## src/rtl/pkg_99_4_7.sv

```systemverilog
// Shared definitions for the MAC Merge verify block: state encodings, counter width
// and default verify-timer intervals.
package pkg_99_4_7;

    localparam int unsigned VERIFY_CNT_W = 3;

    localparam int unsigned VERIFY_TIME_SIM = 16;
    // 10 ms at a 125 MHz block clock.
    localparam int unsigned VERIFY_TIME_SILICON = 1_250_000;

    typedef enum logic [2:0] {
        StInitVerification = 3'd0,
        StVerificationIdle = 3'd1,
        StSendVerify       = 3'd2,
        StWaitForResponse  = 3'd3,
        StVerified         = 3'd4,
        StVerifyFail       = 3'd5
    } verify_state_e;

    function automatic logic is_timed_state(verify_state_e s);
        return (s == StVerificationIdle) || (s == StWaitForResponse);
    endfunction

    function automatic logic [VERIFY_CNT_W-1:0] sat_inc(logic [VERIFY_CNT_W-1:0] c);
        return (c == {VERIFY_CNT_W{1'b1}}) ? c : c + VERIFY_CNT_W'(1);
    endfunction

endpackage

```

## src/rtl/mod_99_4_7_verify_if.sv

```systemverilog
// Verify/respond mPacket handshake and status bundle between the MAC Merge
// transmit/receive paths (master) and the verify block (slave).
interface mod_99_4_7_verify_if;
    import pkg_99_4_7::*;

    logic                    p_enable;
    logic                    disable_verify;
    logic                    link_fail;
    logic                    rcv_v;
    logic                    rcv_r;
    logic                    tx_v_ack;
    logic                    tx_r_ack;
    logic                    send_v;
    logic                    send_r;
    logic                    verified;
    logic                    verify_fail;
    logic [VERIFY_CNT_W-1:0] verify_cnt;
    logic                    preempt_active;
    logic [2:0]              state;

    modport master (
        output p_enable, disable_verify, link_fail, rcv_v, rcv_r, tx_v_ack, tx_r_ack,
        input  send_v, send_r, verified, verify_fail, verify_cnt, preempt_active, state
    );

    modport slave (
        input  p_enable, disable_verify, link_fail, rcv_v, rcv_r, tx_v_ack, tx_r_ack,
        output send_v, send_r, verified, verify_fail, verify_cnt, preempt_active, state
    );

endinterface

```

## src/rtl/mod_99_4_7_verify_timer.sv

```systemverilog
// Verify-interval down-counter: start (re)loads VERIFY_TIME-1, done is high while the
// running count sits at zero, so an interval spans exactly VERIFY_TIME cycles.
module mod_99_4_7_verify_timer #(
    parameter int unsigned VERIFY_TIME = 16
) (
    input  logic clk,
    input  logic reset,
    input  logic start,
    output logic done
);

    localparam int unsigned CntW = $clog2(VERIFY_TIME);

    logic [CntW-1:0] cnt_q, cnt_d;
    logic            run_q, run_d;

    always_comb begin
        cnt_d = cnt_q;
        run_d = run_q;
        if (start) begin
            cnt_d = CntW'(VERIFY_TIME - 1);
            run_d = 1'b1;
        end else if (run_q) begin
            if (cnt_q == '0) begin
                run_d = 1'b0;
            end else begin
                cnt_d = cnt_q - CntW'(1);
            end
        end
    end

    always_comb begin
        done = run_q && (cnt_q == '0);
    end

    always_ff @(posedge clk) begin
        if (reset) begin
            cnt_q <= '0;
            run_q <= 1'b0;
        end else begin
            cnt_q <= cnt_d;
            run_q <= run_d;
        end
    end

endmodule

```

## src/rtl/mod_99_4_7_verify.sv

```systemverilog
// MAC Merge verify state machine plus independent respond-mPacket handler; reports
// whether preemption may be used on the express/preemptable pair.
module mod_99_4_7_verify
    import pkg_99_4_7::*;
#(
    parameter int unsigned VERIFY_TIME  = VERIFY_TIME_SIM,
    parameter int unsigned VERIFY_LIMIT = 3
) (
    input logic                clk,
    input logic                reset,
    mod_99_4_7_verify_if.slave bus
);

    verify_state_e           state_q, state_d;
    logic                    send_v_q, send_v_d;
    logic                    send_r_q, send_r_d;
    logic                    verified_q, verified_d;
    logic                    verify_fail_q, verify_fail_d;
    logic [VERIFY_CNT_W-1:0] verify_cnt_q, verify_cnt_d;
    logic                    preempt_q, preempt_d;
    logic                    go_init;
    logic                    timer_start;
    logic                    timer_done;

    mod_99_4_7_verify_timer #(
        .VERIFY_TIME (VERIFY_TIME)
    ) u_timer (
        .clk   (clk),
        .reset (reset),
        .start (timer_start),
        .done  (timer_done)
    );

    always_comb begin
        go_init       = bus.link_fail | bus.disable_verify | ~bus.p_enable;
        state_d       = state_q;
        send_v_d      = send_v_q;
        verified_d    = verified_q;
        verify_fail_d = verify_fail_q;
        verify_cnt_d  = verify_cnt_q;

        if (go_init) begin
            state_d       = StInitVerification;
            send_v_d      = 1'b0;
            verified_d    = 1'b0;
            verify_fail_d = 1'b0;
            verify_cnt_d  = '0;
        end else begin
            case (state_q)
                StInitVerification: state_d = StVerificationIdle;
                StVerificationIdle: begin
                    if (timer_done) begin
                        state_d      = StSendVerify;
                        send_v_d     = 1'b1;
                        verify_cnt_d = sat_inc(verify_cnt_q);
                    end
                end
                StSendVerify: begin
                    if (bus.tx_v_ack) begin
                        state_d  = StWaitForResponse;
                        send_v_d = 1'b0;
                    end
                end
                StWaitForResponse: begin
                    // A response landing on the expiry cycle still counts as success.
                    if (bus.rcv_r) begin
                        state_d    = StVerified;
                        verified_d = 1'b1;
                    end else if (timer_done) begin
                        if (verify_cnt_q < VERIFY_CNT_W'(VERIFY_LIMIT)) begin
                            state_d      = StSendVerify;
                            send_v_d     = 1'b1;
                            verify_cnt_d = sat_inc(verify_cnt_q);
                        end else begin
                            state_d       = StVerifyFail;
                            verify_fail_d = 1'b1;
                        end
                    end
                end
                StVerified:   state_d = StVerified;
                StVerifyFail: state_d = StVerifyFail;
                default:      state_d = StInitVerification;
            endcase
        end

        // Timing states are only ever entered from a different state.
        timer_start = is_timed_state(state_d) && (state_d != state_q);
    end

    always_comb begin
        send_r_d = send_r_q;
        if (~bus.p_enable | bus.link_fail) begin
            send_r_d = 1'b0;
        end else if (bus.rcv_v) begin
            send_r_d = 1'b1;
        end else if (bus.tx_r_ack) begin
            send_r_d = 1'b0;
        end
        preempt_d = bus.p_enable & ~bus.link_fail & (bus.disable_verify | verified_q);
    end

    always_ff @(posedge clk) begin
        if (reset) begin
            state_q       <= StInitVerification;
            send_v_q      <= 1'b0;
            send_r_q      <= 1'b0;
            verified_q    <= 1'b0;
            verify_fail_q <= 1'b0;
            verify_cnt_q  <= '0;
            preempt_q     <= 1'b0;
        end else begin
            state_q       <= state_d;
            send_v_q      <= send_v_d;
            send_r_q      <= send_r_d;
            verified_q    <= verified_d;
            verify_fail_q <= verify_fail_d;
            verify_cnt_q  <= verify_cnt_d;
            preempt_q     <= preempt_d;
        end
    end

    assign bus.send_v         = send_v_q;
    assign bus.send_r         = send_r_q;
    assign bus.verified       = verified_q;
    assign bus.verify_fail    = verify_fail_q;
    assign bus.verify_cnt     = verify_cnt_q;
    assign bus.preempt_active = preempt_q;
    assign bus.state          = state_q;

endmodule

```

## src/flat_wrapper.sv

```systemverilog
// flat-port wrapper written by rule: the top's interface ports become plain ports
module mod_99_4_7_verify_flat import pkg_99_4_7::*;
#(
    parameter int unsigned VERIFY_TIME  = VERIFY_TIME_SIM,
    parameter int unsigned VERIFY_LIMIT = 3
)
  (clk, reset, bus_p_enable, bus_disable_verify, bus_link_fail, bus_rcv_v, bus_rcv_r, bus_tx_v_ack, bus_tx_r_ack, bus_send_v, bus_send_r, bus_verified, bus_verify_fail, bus_verify_cnt, bus_preempt_active, bus_state);
  mod_99_4_7_verify_if bus_i ();
  input logic clk;
  input logic reset;
  input wire logic [$bits(bus_i.p_enable)-1:0] bus_p_enable;
  input wire logic [$bits(bus_i.disable_verify)-1:0] bus_disable_verify;
  input wire logic [$bits(bus_i.link_fail)-1:0] bus_link_fail;
  input wire logic [$bits(bus_i.rcv_v)-1:0] bus_rcv_v;
  input wire logic [$bits(bus_i.rcv_r)-1:0] bus_rcv_r;
  input wire logic [$bits(bus_i.tx_v_ack)-1:0] bus_tx_v_ack;
  input wire logic [$bits(bus_i.tx_r_ack)-1:0] bus_tx_r_ack;
  output wire logic [$bits(bus_i.send_v)-1:0] bus_send_v;
  output wire logic [$bits(bus_i.send_r)-1:0] bus_send_r;
  output wire logic [$bits(bus_i.verified)-1:0] bus_verified;
  output wire logic [$bits(bus_i.verify_fail)-1:0] bus_verify_fail;
  output wire logic [$bits(bus_i.verify_cnt)-1:0] bus_verify_cnt;
  output wire logic [$bits(bus_i.preempt_active)-1:0] bus_preempt_active;
  output wire logic [$bits(bus_i.state)-1:0] bus_state;
  assign bus_i.p_enable = bus_p_enable;
  assign bus_i.disable_verify = bus_disable_verify;
  assign bus_i.link_fail = bus_link_fail;
  assign bus_i.rcv_v = bus_rcv_v;
  assign bus_i.rcv_r = bus_rcv_r;
  assign bus_i.tx_v_ack = bus_tx_v_ack;
  assign bus_i.tx_r_ack = bus_tx_r_ack;
  assign bus_send_v = bus_i.send_v;
  assign bus_send_r = bus_i.send_r;
  assign bus_verified = bus_i.verified;
  assign bus_verify_fail = bus_i.verify_fail;
  assign bus_verify_cnt = bus_i.verify_cnt;
  assign bus_preempt_active = bus_i.preempt_active;
  assign bus_state = bus_i.state;
  mod_99_4_7_verify #(.VERIFY_TIME(VERIFY_TIME), .VERIFY_LIMIT(VERIFY_LIMIT)) u_core (.clk(clk), .reset(reset), .bus(bus_i));
endmodule
```

## config.mk

```make
export PLATFORM = asap7
export DESIGN_NAME = mod_99_4_7_verify_flat
export DESIGN_NICKNAME = d
export VERILOG_FILES = /design/src/rtl/pkg_99_4_7.sv /design/src/rtl/mod_99_4_7_verify_if.sv /design/src/rtl/mod_99_4_7_verify_timer.sv /design/src/rtl/mod_99_4_7_verify.sv /design/src/flat_wrapper.sv
export SDC_FILE = /design/constraint.sdc
export NUM_CORES = 1
export LEC_CHECK = 0
export ABC_AREA = 1
export BUFFER_PORTS_ARGS = -buffer_cell BUFx2_ASAP7_75t_R
export CAP_MARGIN = 40
export CORE_MARGIN = 2
export CORE_UTILIZATION = 60
export CORNER = TC
export DETAILED_ROUTE_END_ITERATION = 10
export PLACE_DENSITY = 0.84
export SETUP_SLACK_MARGIN = 20.0
export SKIP_CTS_REPAIR_TIMING = 1
export SLEW_MARGIN = 20
export SYNTH_ARGS = -nofsm -noshare
export SYNTH_HDL_FRONTEND = slang
export SYNTH_HIERARCHICAL = 1
export SYNTH_MINIMUM_KEEP_SIZE = 0
export SYNTH_SLANG_ARGS = --single-unit
```

## constraint.sdc

```tcl
# times in ps, capacitances in fF
create_clock -name clk -period 850 [get_ports clk]
set_input_delay 42.5 -clock clk [delete_from_list [all_inputs] [get_ports clk]]
set_output_delay 42.5 -clock clk [all_outputs]
set_load 0.5 [all_outputs]
```

==> flow_metrics.tcl, run 1 <==
set metrics [dict create \
    status "finished, final reports clean" \
    dieArea_um2 81.7 \
    end_kind "register" \
    routed-via-count 1032 \
    nets 158 \
    async_reset_ff_frac 0 \
    drtIter0Drc 14 \
    drt_wl_total_um 256 \
    seqCellArea_um2 4.67 \
    globalRoute.busiestLayer "M2" \
    grt_use_m2 0.0863 \
    ir_drop_v 0.00122 \
    synth-main-ff-cell "DFFHQNx1" \
    grt_max_degree 10 \
    critPathLaunchType "register" \
    syn-num-nets 136 \
    syn_inst 127 \
    dpl.hpwl_um 225 \
    tritoncts "built" \
    io_buffers 19 \
    syn_area_per_cell_um2 0.120 \
    fin_skew_ps 3.40 \
    grt_pass1_vias 1037 \
    synth_area_leader_cell "DFFHQNx1" \
    cts_made_buffers 3 \
    start_util 0.632 \
    yosysSeqAreaShare 0.306 \
    p_switching_mw 0.0117 \
    grt_pass1_wl_um 440 \
    setup_tns_ps 0 \
    critPathSlowestCell "DFFHQNx1" \
    synth_area_leaders "DFFHQNx1, AOI21x1, NOR2x1, NAND2x1, INVx1" \
    path_cells "AND2x4 -> AND3x1 -> INVx1 -> NOR2x1 -> NOR2x2 -> NAND2x1 -> AOI21x1 -> INVx1 -> NAND3x1 -> AOI21x1" \
    clkPwrFrac 0.307 \
    yosysUniqueCellTypes 26 \
    core_area_um2 24.1 \
    cts_sinks 16 \
    power_frac_comb 0.146 \
    synth.top_cell.area_share 0.306 \
    drtAntennaViolNets 0 \
    dpl_cell_area_um2 17.5 \
    slew_violations 0 \
    p_leak_nw 16.2 \
    slew_headroom 0.767 \
    ys_warn_count 34 \
    yosys-top-cells-count "INVx1, NOR2x1, DFFHQNx1" \
    slowest_delay_ps 81 \
    gp_congestion 0.515 \
    power.density_mw_per_mm2 2420 \
    antenna_cells 0 \
    rsz0062_at_grt "false" \
    setup_viol 0 \
    intPower_mw 0.0316 \
    multi_input_area_um2 9.17 \
    vias_per_cell 5.61 \
    cap_violations 0 \
    ys_seq_elements 16 \
    htreeDepth 1 \
    synth.most_common_cell "INVx1" \
    tightest_slew_ps 74.5 \
    period_minus_slack_ps 337 \
    wl_per_cell_um 1.39 \
    p_seq_frac 0.547 \
    die_x_um 9.04 \
    track_usage 0.0417 \
    cts_root_buf "BUFx2" \
    final_cell_area_um2 17.9 \
    die_h_um 9.04 \
    swShare 0.271 \
    fmax_mhz 2970 \
    timing.final.crit_share 0.396 \
    clock_path_buffers 2 \
    grt.overflow.total 0 \
    clk_latency_ps 45 \
    cp.required_ps 884 \
    min_path_type "in2reg" \
    post_synth_instance_area_um2 15.3 \
    worst-path-max-fanout 5 \
    worstPathArrival_ps 371 \
    drc 0 \
    finalHoldViolCount 0 \
    io_pins 20 \
    fillers 137 \
    crit_type "reg2reg" \
    first_pass_iters 3 \
    clkTransAtPathRegs_ps 30 \
    area_growth_pct 17.1 \
    m3_usage 0.0829 \
    rows 18 \
    worst_hold_slack_ps 15.0 \
    drive_gt1_frac 0.311 \
    m4_usage 0.0175 \
]
layer usage:
layer	part of all wire	routed length [um]
M7	0	0
M4	0.094	24
M2	0.39	101
M6	0	0
M5	0.043	11
M3	0.46	119
placed cells by master, fill, tap and decap left out, types with 4 or more instances in the layout:
master / n
DFFHQNx1: 16
NOR2x1: 17
OAI21x1: 5
OA21x2: 6
AO21x1: 5
BUFx2: 22
AND3x1: 4
NOR2x2: 4
NAND3x1: 5
NAND2x1: 11
AOI21x1: 14
INVx1: 20
worst paths after layout:
check / cells past startpoint / end / slack (ps) / from
max: 10 / u_core/u_timer/cnt_q[2] / 513 / u_core/u_timer/cnt_q[0]
min: 2 / u_core/u_timer/cnt_q[2] / 15 / reset
max reg2reg: 10 / u_core/u_timer/cnt_q[2] / 513 / u_core/u_timer/cnt_q[0]
min reg2reg: 1 / u_core/bus.send_v / 52 / u_core/bus.send_v
cells by family (layout without fill, tap and decap cells):
group	Yosys count	in the layout	share of synthesized area
compound gates	30	30	0.214
xor+xnor	3	3	0.0325
buf+inv	27	48	0.0927
flops	16	16	0.306
simple gates	51	51	0.355
cell type report:
cell class              instances  area share
clock buffers                   4      0.0188
inverters                      25      0.0702
multi-input cells              84       0.513
flip-flops and latches         16       0.261
well taps                      36      0.0588
repair buffers                 19      0.0776
worst max-delay path, delay by kind of cell (launching register included):
| family | cells | cell delay [ps] |
|---|---|---|
| flip-flops | 1 | 81 |
| AND/OR/NAND/NOR | 6 | 152 |
| buffers and inverters | 2 | 53 |
| AO/OA/AOI/OAI | 2 | 38 |
flip-flops by register name, summed over array words and instances, names as in the netlist:
name                       count
u_core/bus.state               3
u_core/bus.verify_cnt          3
u_core/bus.preempt_active      1
u_core/bus.send_r              1
u_core/u_timer/run_q           1
u_core/bus.verify_fail         1
u_core/bus.verified            1
u_core/bus.send_v              1
u_core/u_timer/cnt_q           4
metrics by stage:
stage	std cells	util	total power, mW	setup slack [ps]
6_report	184	0.740	0.0433	513
5_1_grt	184	0.740	0.0445	501
4_1_cts	184	0.740	0.0434	515
3_5_place_dp	180	0.726	0.0310	514
3_3_place_gp	180	0.726	0.0309	520
2_1_floorplan	127	-	0.0297	532
power by group through the flow:
stage / logic, mW / registers (mW) / clock network [mW]
after detailed placement: 0.00633 / 0.0247 / 0
after CTS: 0.00636 / 0.0237 / 0.0134
final: 0.00634 / 0.0237 / 0.0133
after global placement: 0.00626 / 0.0246 / 0
after global routing: 0.00659 / 0.0237 / 0.0142
after floorplan: 0.00508 / 0.0246 / 0
Power figures use the tool's default switching activity.
==> inputs of run 2 (changes only) <==
--- a/config.mk
+++ b/config.mk
@@ -5,14 +5,14 @@
 export SDC_FILE = /design/constraint.sdc
 export NUM_CORES = 1
 export LEC_CHECK = 0
-export ABC_AREA = 1
+export ABC_AREA = 0
 export BUFFER_PORTS_ARGS = -buffer_cell BUFx2_ASAP7_75t_R
 export CAP_MARGIN = 40
 export CORE_MARGIN = 2
-export CORE_UTILIZATION = 60
+export CORE_UTILIZATION = 49
 export CORNER = TC
 export DETAILED_ROUTE_END_ITERATION = 10
-export PLACE_DENSITY = 0.84
+export PLACE_DENSITY = 0.75
 export SETUP_SLACK_MARGIN = 20.0
 export SKIP_CTS_REPAIR_TIMING = 1
 export SLEW_MARGIN = 20
==> constraint.sdc (replaced) <==
# times in ps, capacitances in fF
create_clock -name clk -period 307 [get_ports clk]
set_input_delay 15.35 -clock clk [delete_from_list [all_inputs] [get_ports clk]]
set_output_delay 15.35 -clock clk [all_outputs]
set_load 0.5 [all_outputs]
==> flow_metrics.tcl, run 2 <==
set metrics [dict create \
    status "finished, final reports clean" \
    drc 0 \
    cts_sinks 16 \
    area_growth_pct 30.3 \
    final_cell_mix "BUFx2, INVx1, DFFHQNx1" \
    syn_area_per_cell_um2 0.120 \
    fillers 128 \
    grt_max_degree 9 \
    async_reset_ff_frac 0 \
    period_minus_slack_ps 295 \
    syn-num-nets 115 \
    min_path_type "in2reg" \
    start_util 0.523 \
    yosysUniqueCellTypes 28 \
    io_buffers 19 \
    final_common_cell "BUFx2" \
    ys_warn_count 34 \
    routed-via-count 1050 \
    crit_type "reg2reg" \
    critPathSlowestCell "DFFHQNx1" \
    rows 18 \
    drtAntennaViolNets 0 \
    total_power_mw 0.112 \
    antenna_cells 0 \
    wl_per_cell_um 1.45 \
    critPathLaunchType "register" \
    setup_viol 0 \
    drt_wl_total_um 256 \
    yosysSeqAreaShare 0.365 \
    synth_area_leaders "DFFHQNx1, INVx1, OA21x2, AND2x2, AOI21x1" \
    gp_congestion 0.518 \
    ys_seq_elements 16 \
    worstPathArrival_ps 328 \
    tritoncts "built" \
    worst-path-stages 9 \
    power.density_mw_per_mm2 6750 \
    drtIter0Drc 29 \
    dieArea_um2 82.9 \
    grt_pass1_wl_um 404 \
    critPathMostFrequentCell "INVx2" \
    core_area_um2 24.4 \
    yosys-top-cells-count "INVx1, DFFHQNx1, OA21x2" \
    slew_violations 0 \
    clkTransAtPathRegs_ps 28 \
    die_h_um 9.11 \
    path_cells "INVx2 -> AND5x2 -> OA211x2 -> INVx2 -> AO32x1 -> AND5x2 -> INVx2 -> OA211x2 -> AOI21x1" \
    crit_family "compound AO/OA/AOI/OAI gates" \
    drive_gt1_frac 0.482 \
    grt_pass1_vias 936 \
    timing.final.crit_share 0.960 \
    cap_violations 0 \
    die_x_um 9.11 \
    track_usage 0.0389 \
    dpl.hpwl_um 208 \
    cp.required_ps 340 \
    ir_drop_v 0.00352 \
    grt.overflow.total 0 \
    fmax_mhz 3390 \
    p_leak_nw 16.2 \
    clk_latency_ps 43 \
    hold_depth 3 \
    slew_headroom 0.851 \
    syn_inst 106 \
    fin_skew_ps 3.74 \
    rsz0062_at_grt "true" \
    clock_path_buffers 2 \
    fin_util 0.682 \
    synth-main-ff-cell "DFFHQNx1" \
    htreeDepth 1 \
    largest_register "u_core/u_timer/cnt_q" \
    end_kind "register" \
    synth_area_leader_cell "DFFHQNx1" \
    first_pass_iters 2 \
    worst-path-max-fanout 4 \
    io_pins 20 \
    post_synth_instance_area_um2 12.8 \
    synth.most_common_cell "INVx1" \
    vias_per_cell 5.93 \
    nets 152 \
    tightest_slew_ps 47.5 \
    cts_root_buf "BUFx2" \
    synth.top_cell.area_share 0.365 \
    cts_made_buffers 3 \
    largest_reg_flops 4 \
    crit_buf_inv 3 \
    slowest_delay_ps 62 \
    r2r_cells 9 \
    finalHoldViolCount 0 \
]
## run 2: cell types whose count changed after synthesis, sizes merged, moves of 4 or more
cell / previous run / this run
AND2: 3 / 7
AOI21: 14 / 5
NAND2: 13 / 3
NAND3: 5 / 0
NOR2: 21 / 5
OA211: 0 / 5
## run 2: worst reg2reg max path, stage by stage, from the launching register on
cell and delay, ps:
DFFHQNx1 62, INVx2 15, AND5x2 31, OA211x2 38, INVx2 11, AO32x1 30
AND5x2 36, INVx2 11, OA211x2 37, AOI21x1 12
## run 2: final cells by class
| cell class | count | area [um^2] | share of cell area |
|---|---|---|---|
| clock buffer | 3 | 0.219 | 0.0131 |
| sequential | 16 | 4.67 | 0.280 |
| multi-input combinational | 63 | 6.84 | 0.411 |
| inverter | 24 | 1.14 | 0.0684 |
| timing repair buffer | 35 | 2.73 | 0.164 |
| tap | 36 | 1.05 | 0.0631 |
## run 2: per-layer routing
layer	share of wire	track usage	wire, um	vias up
M1	-	-	-	430
M2	0.39	0.0823	100	551
M3	0.43	0.0644	109	57
M4	0.13	0.0304	33	12
M5	0.047	0.0159	12	0
M6	0	0	0	0
M7	0	0	0	-
## run 2: path summary, 6_finish.rpt
path                                    to  slack [ps]                   start
setup / recovery   u_core/u_timer/cnt_q[1]          12    u_core/u_timer/run_q
hold / removal    u_core/bus.verify_cnt[0]           4           bus_link_fail
setup reg to reg   u_core/u_timer/cnt_q[1]          12    u_core/u_timer/run_q
hold reg to reg     u_core/bus.verify_fail          67  u_core/bus.verify_fail
## run 2: through the flow
| stage | instances | setup slack (ps) | cell area [um^2] | TNS (ps) | hold WS [ps] |
|---|---|---|---|---|---|
| floorplan | 106 | -0.464 | 13.0 | -0.928 | 26.0 |
| global placement | 168 | 4.14 | 16.0 | 0 | 41.3 |
| detailed placement | 168 | -0.545 | 16.0 | -0.700 | 41.1 |
| CTS | 171 | 2.75 | 16.2 | 0 | -9.79 |
| global route | 177 | 4.48 | 16.6 | 0 | 5.70 |
| finish | 177 | 12.2 | 16.6 | 0 | 4.40 |
## run 2: cell families (layout without fill, tap and decap cells)
kind of cell | count (synthesis) | after routing | synth area share
compound gates | 31 | 31 | 0.276
flops | 16 | 16 | 0.365
buf+inv | 27 | 62 | 0.113
simple gates | 32 | 32 | 0.245
## run 2: report_power, final
group          switching, mW  leakage, nW  total [mW]  internal (mW)
logic                0.00881         12.5      0.0185        0.00968
registers            0.00145         3.53      0.0649         0.0635
clock network         0.0186        0.205      0.0288         0.0102
total                 0.0289         16.2       0.112         0.0834
==> inputs of run 3 (changes only) <==
--- a/config.mk
+++ b/config.mk
@@ -8,16 +8,14 @@
 export ABC_AREA = 0
 export BUFFER_PORTS_ARGS = -buffer_cell BUFx2_ASAP7_75t_R
 export CAP_MARGIN = 40
-export CORE_MARGIN = 2
-export CORE_UTILIZATION = 49
+export CORE_MARGIN = 0.5
+export CORE_UTILIZATION = 54
 export CORNER = TC
 export DETAILED_ROUTE_END_ITERATION = 10
-export PLACE_DENSITY = 0.75
+export PLACE_DENSITY = 0.78
 export SETUP_SLACK_MARGIN = 20.0
 export SKIP_CTS_REPAIR_TIMING = 1
 export SLEW_MARGIN = 20
 export SYNTH_ARGS = -nofsm -noshare
 export SYNTH_HDL_FRONTEND = slang
-export SYNTH_HIERARCHICAL = 1
-export SYNTH_MINIMUM_KEEP_SIZE = 0
 export SYNTH_SLANG_ARGS = --single-unit
==> constraint.sdc (replaced) <==
# times in ps, capacitances in fF
create_clock -name clk -period 275 [get_ports clk]
set_input_delay 13.75 -clock clk [delete_from_list [all_inputs] [get_ports clk]]
set_output_delay 13.75 -clock clk [all_outputs]
set_load 0.5 [all_outputs]
==> flow_metrics.tcl, run 3 <==
set metrics [dict create \
    routed.top_layer "M5" \
    clkTransAtPathRegs_ps 28 \
    fillers 129 \
    crit_type "reg2reg" \
    yosys-top-cells-count "DFFHQNx1, INVx1, OA21x2" \
    post_synth_instance_area_um2 13.4 \
    status "finished, final reports clean" \
    wl_per_cell_um 1.44 \
    area_growth_pct 21.6 \
    yosysSeqAreaShare 0.347 \
    place_inst 161 \
    cts_made_buffers 3 \
    die_h_um 5.99 \
    antenna_cells 0 \
    total_power_mw 0.129 \
    die_x_um 5.99 \
    syn_inst 107 \
    place_ws_ps 46.8 \
    tightest_slew_ps 83.9 \
    slowest_delay_ps 75 \
    drtIter0Drc 30 \
    ir_drop_v 0.00309 \
    fmax_mhz 4370 \
    final_cell_area_um2 16.3 \
    timing.final.crit_share 0.833 \
    syn_area_per_cell_um2 0.125 \
    ys_warn_count 1 \
    drt-m2-wl_um 97 \
    path_cells "INVx1 -> AND3x2 -> AND5x1 -> OA21x2" \
    start_util 0.562 \
    synth_area_leader_cell "DFFHQNx1" \
    crit_buf_inv 1 \
    synth.top_cell.area_share 0.347 \
    wl_m4_um 16 \
    nets 142 \
    drtAntennaViolNets 0 \
    cts_sinks 16 \
    slew_headroom 0.738 \
    end_kind "register" \
    track_usage 0.0920 \
    cp.required_ps 310 \
    critPathSlowestCell "DFFHQNx1" \
    drt_wl_total_um 242 \
    largest_register "u_core.u_timer.cnt_q" \
    finalHoldViolCount 0 \
    rows 18 \
    setup_tns_ps 0 \
    slew_violations 0 \
    first_pass_iters 4 \
    p_leak_nw 15.7 \
    grt_pass1_vias 994 \
    final_cell_mix "BUFx2, DFFHQNx1, INVx1, OA21x2, AND3x1" \
    grt.overflow.total 0 \
    async_reset_ff_frac 0 \
    critPathLaunchType "register" \
    io_buffers 19 \
    setup_ws_ps 46.1 \
    final_common_cell "BUFx2" \
    drive_gt1_frac 0.508 \
    setup_viol 0 \
    clk_latency_ps 43 \
    power.density_mw_per_mm2 7930 \
    largest_reg_flops 4 \
    htreeDepth 1 \
    yosysUniqueCellTypes 28 \
    vias_per_cell 6.51 \
    crit_family "simple AND/OR/NAND/NOR gates" \
    fin_skew_ps 3.29 \
    cap_violations 0 \
    worst-path-max-fanout 7 \
    routed-via-count 1093 \
    dpl_cell_area_um2 15.8 \
    ys_seq_elements 16 \
    synth_area_leaders "DFFHQNx1, OA21x2, OA211x2, INVx1, AND3x1" \
    syn-num-nets 116 \
    grt_max_degree 10 \
    synth-main-ff-cell "DFFHQNx1" \
    dpl.hpwl_um 184 \
    min_path_type "in2reg" \
    io_pins 20 \
    worstPathArrival_ps 264 \
    tritoncts "built" \
    core_area_um2 23.9 \
    drc 0 \
    cts_root_buf "BUFx2" \
    gp_congestion 0.482 \
    period_minus_slack_ps 229 \
    wl_m3_um 120 \
    grt_pass1_wl_um 418 \
    final_cells 168 \
    synth.most_common_cell "DFFHQNx1" \
    rsz0062_at_grt "false" \
    clock_path_buffers 2 \
    dieArea_um2 35.8 \
]
[run 3: cell count changes after synthesis, sizes merged, moves of 3 or more]
cell | before | now
AOI21 | 5 | 1
NOR2 | 5 | 2
AND3 | 5 | 8
AO221 | 1 | 4
OA21 | 8 | 15
INV | 24 | 20
[run 3: layer usage]
layer  track usage  vias to the layer above
M4          0.0278                       16
M2           0.221                      585
M5          0.0274                        0
M3           0.176                       51
M6               0                        0
M7               0                        -
M1               -                      441
[run 3: tightest hold or removal path, cell delays in order]
cell and delay (ps):
BUFx2 14, INVx2 10, OA221x2 24
[run 3: logic make-up after synthesis]
kind of cell / share of synthesized area
AND/OR/NAND/NOR: 0.256
AO/OA/AOI/OAI: 0.314
buffers and inverters: 0.0825
flip-flops: 0.347
[run 3: final timing paths]
path | from | endpoint | slack [ps] | cells past startpoint
setup / recovery | u_core.u_timer.run_q | u_core.bus.verify_cnt[2] | 46 | 4
hold / removal | reset | u_core.u_timer.cnt_q[2] | 3 | 3
setup reg to reg | u_core.u_timer.run_q | u_core.bus.verify_cnt[2] | 46 | 4
hold reg to reg | u_core.bus.verify_fail | u_core.bus.verify_fail | 67 | 2
[run 3: through the flow]
step	util	hold WS (ps)
3_5_place_dp	0.661	41.2
3_3_place_gp	0.661	41.0
6_report	0.684	3.23
2_1_floorplan	-	24.4
5_1_grt	0.684	1.44
4_1_cts	0.675	-11.3
[run 3: power breakdown]
| group | switching, mW | internal [mW] |
|---|---|---|
| sequential | 0.00239 | 0.0704 |
| combinational | 0.00814 | 0.00934 |
| clock | 0.0213 | 0.0179 |
[run 3: area by class of cell]
| class | instances | area (um^2) | area share |
|---|---|---|---|
| Multi-Input combinational cell | 70 | 7.65 | 0.469 |
| Sequential cell | 16 | 4.67 | 0.286 |
| Timing Repair Buffer | 22 | 1.60 | 0.0982 |
| Tap cell | 36 | 1.05 | 0.0643 |
| Inverter | 20 | 1.02 | 0.0625 |
| Clock buffer | 4 | 0.335 | 0.0205 |
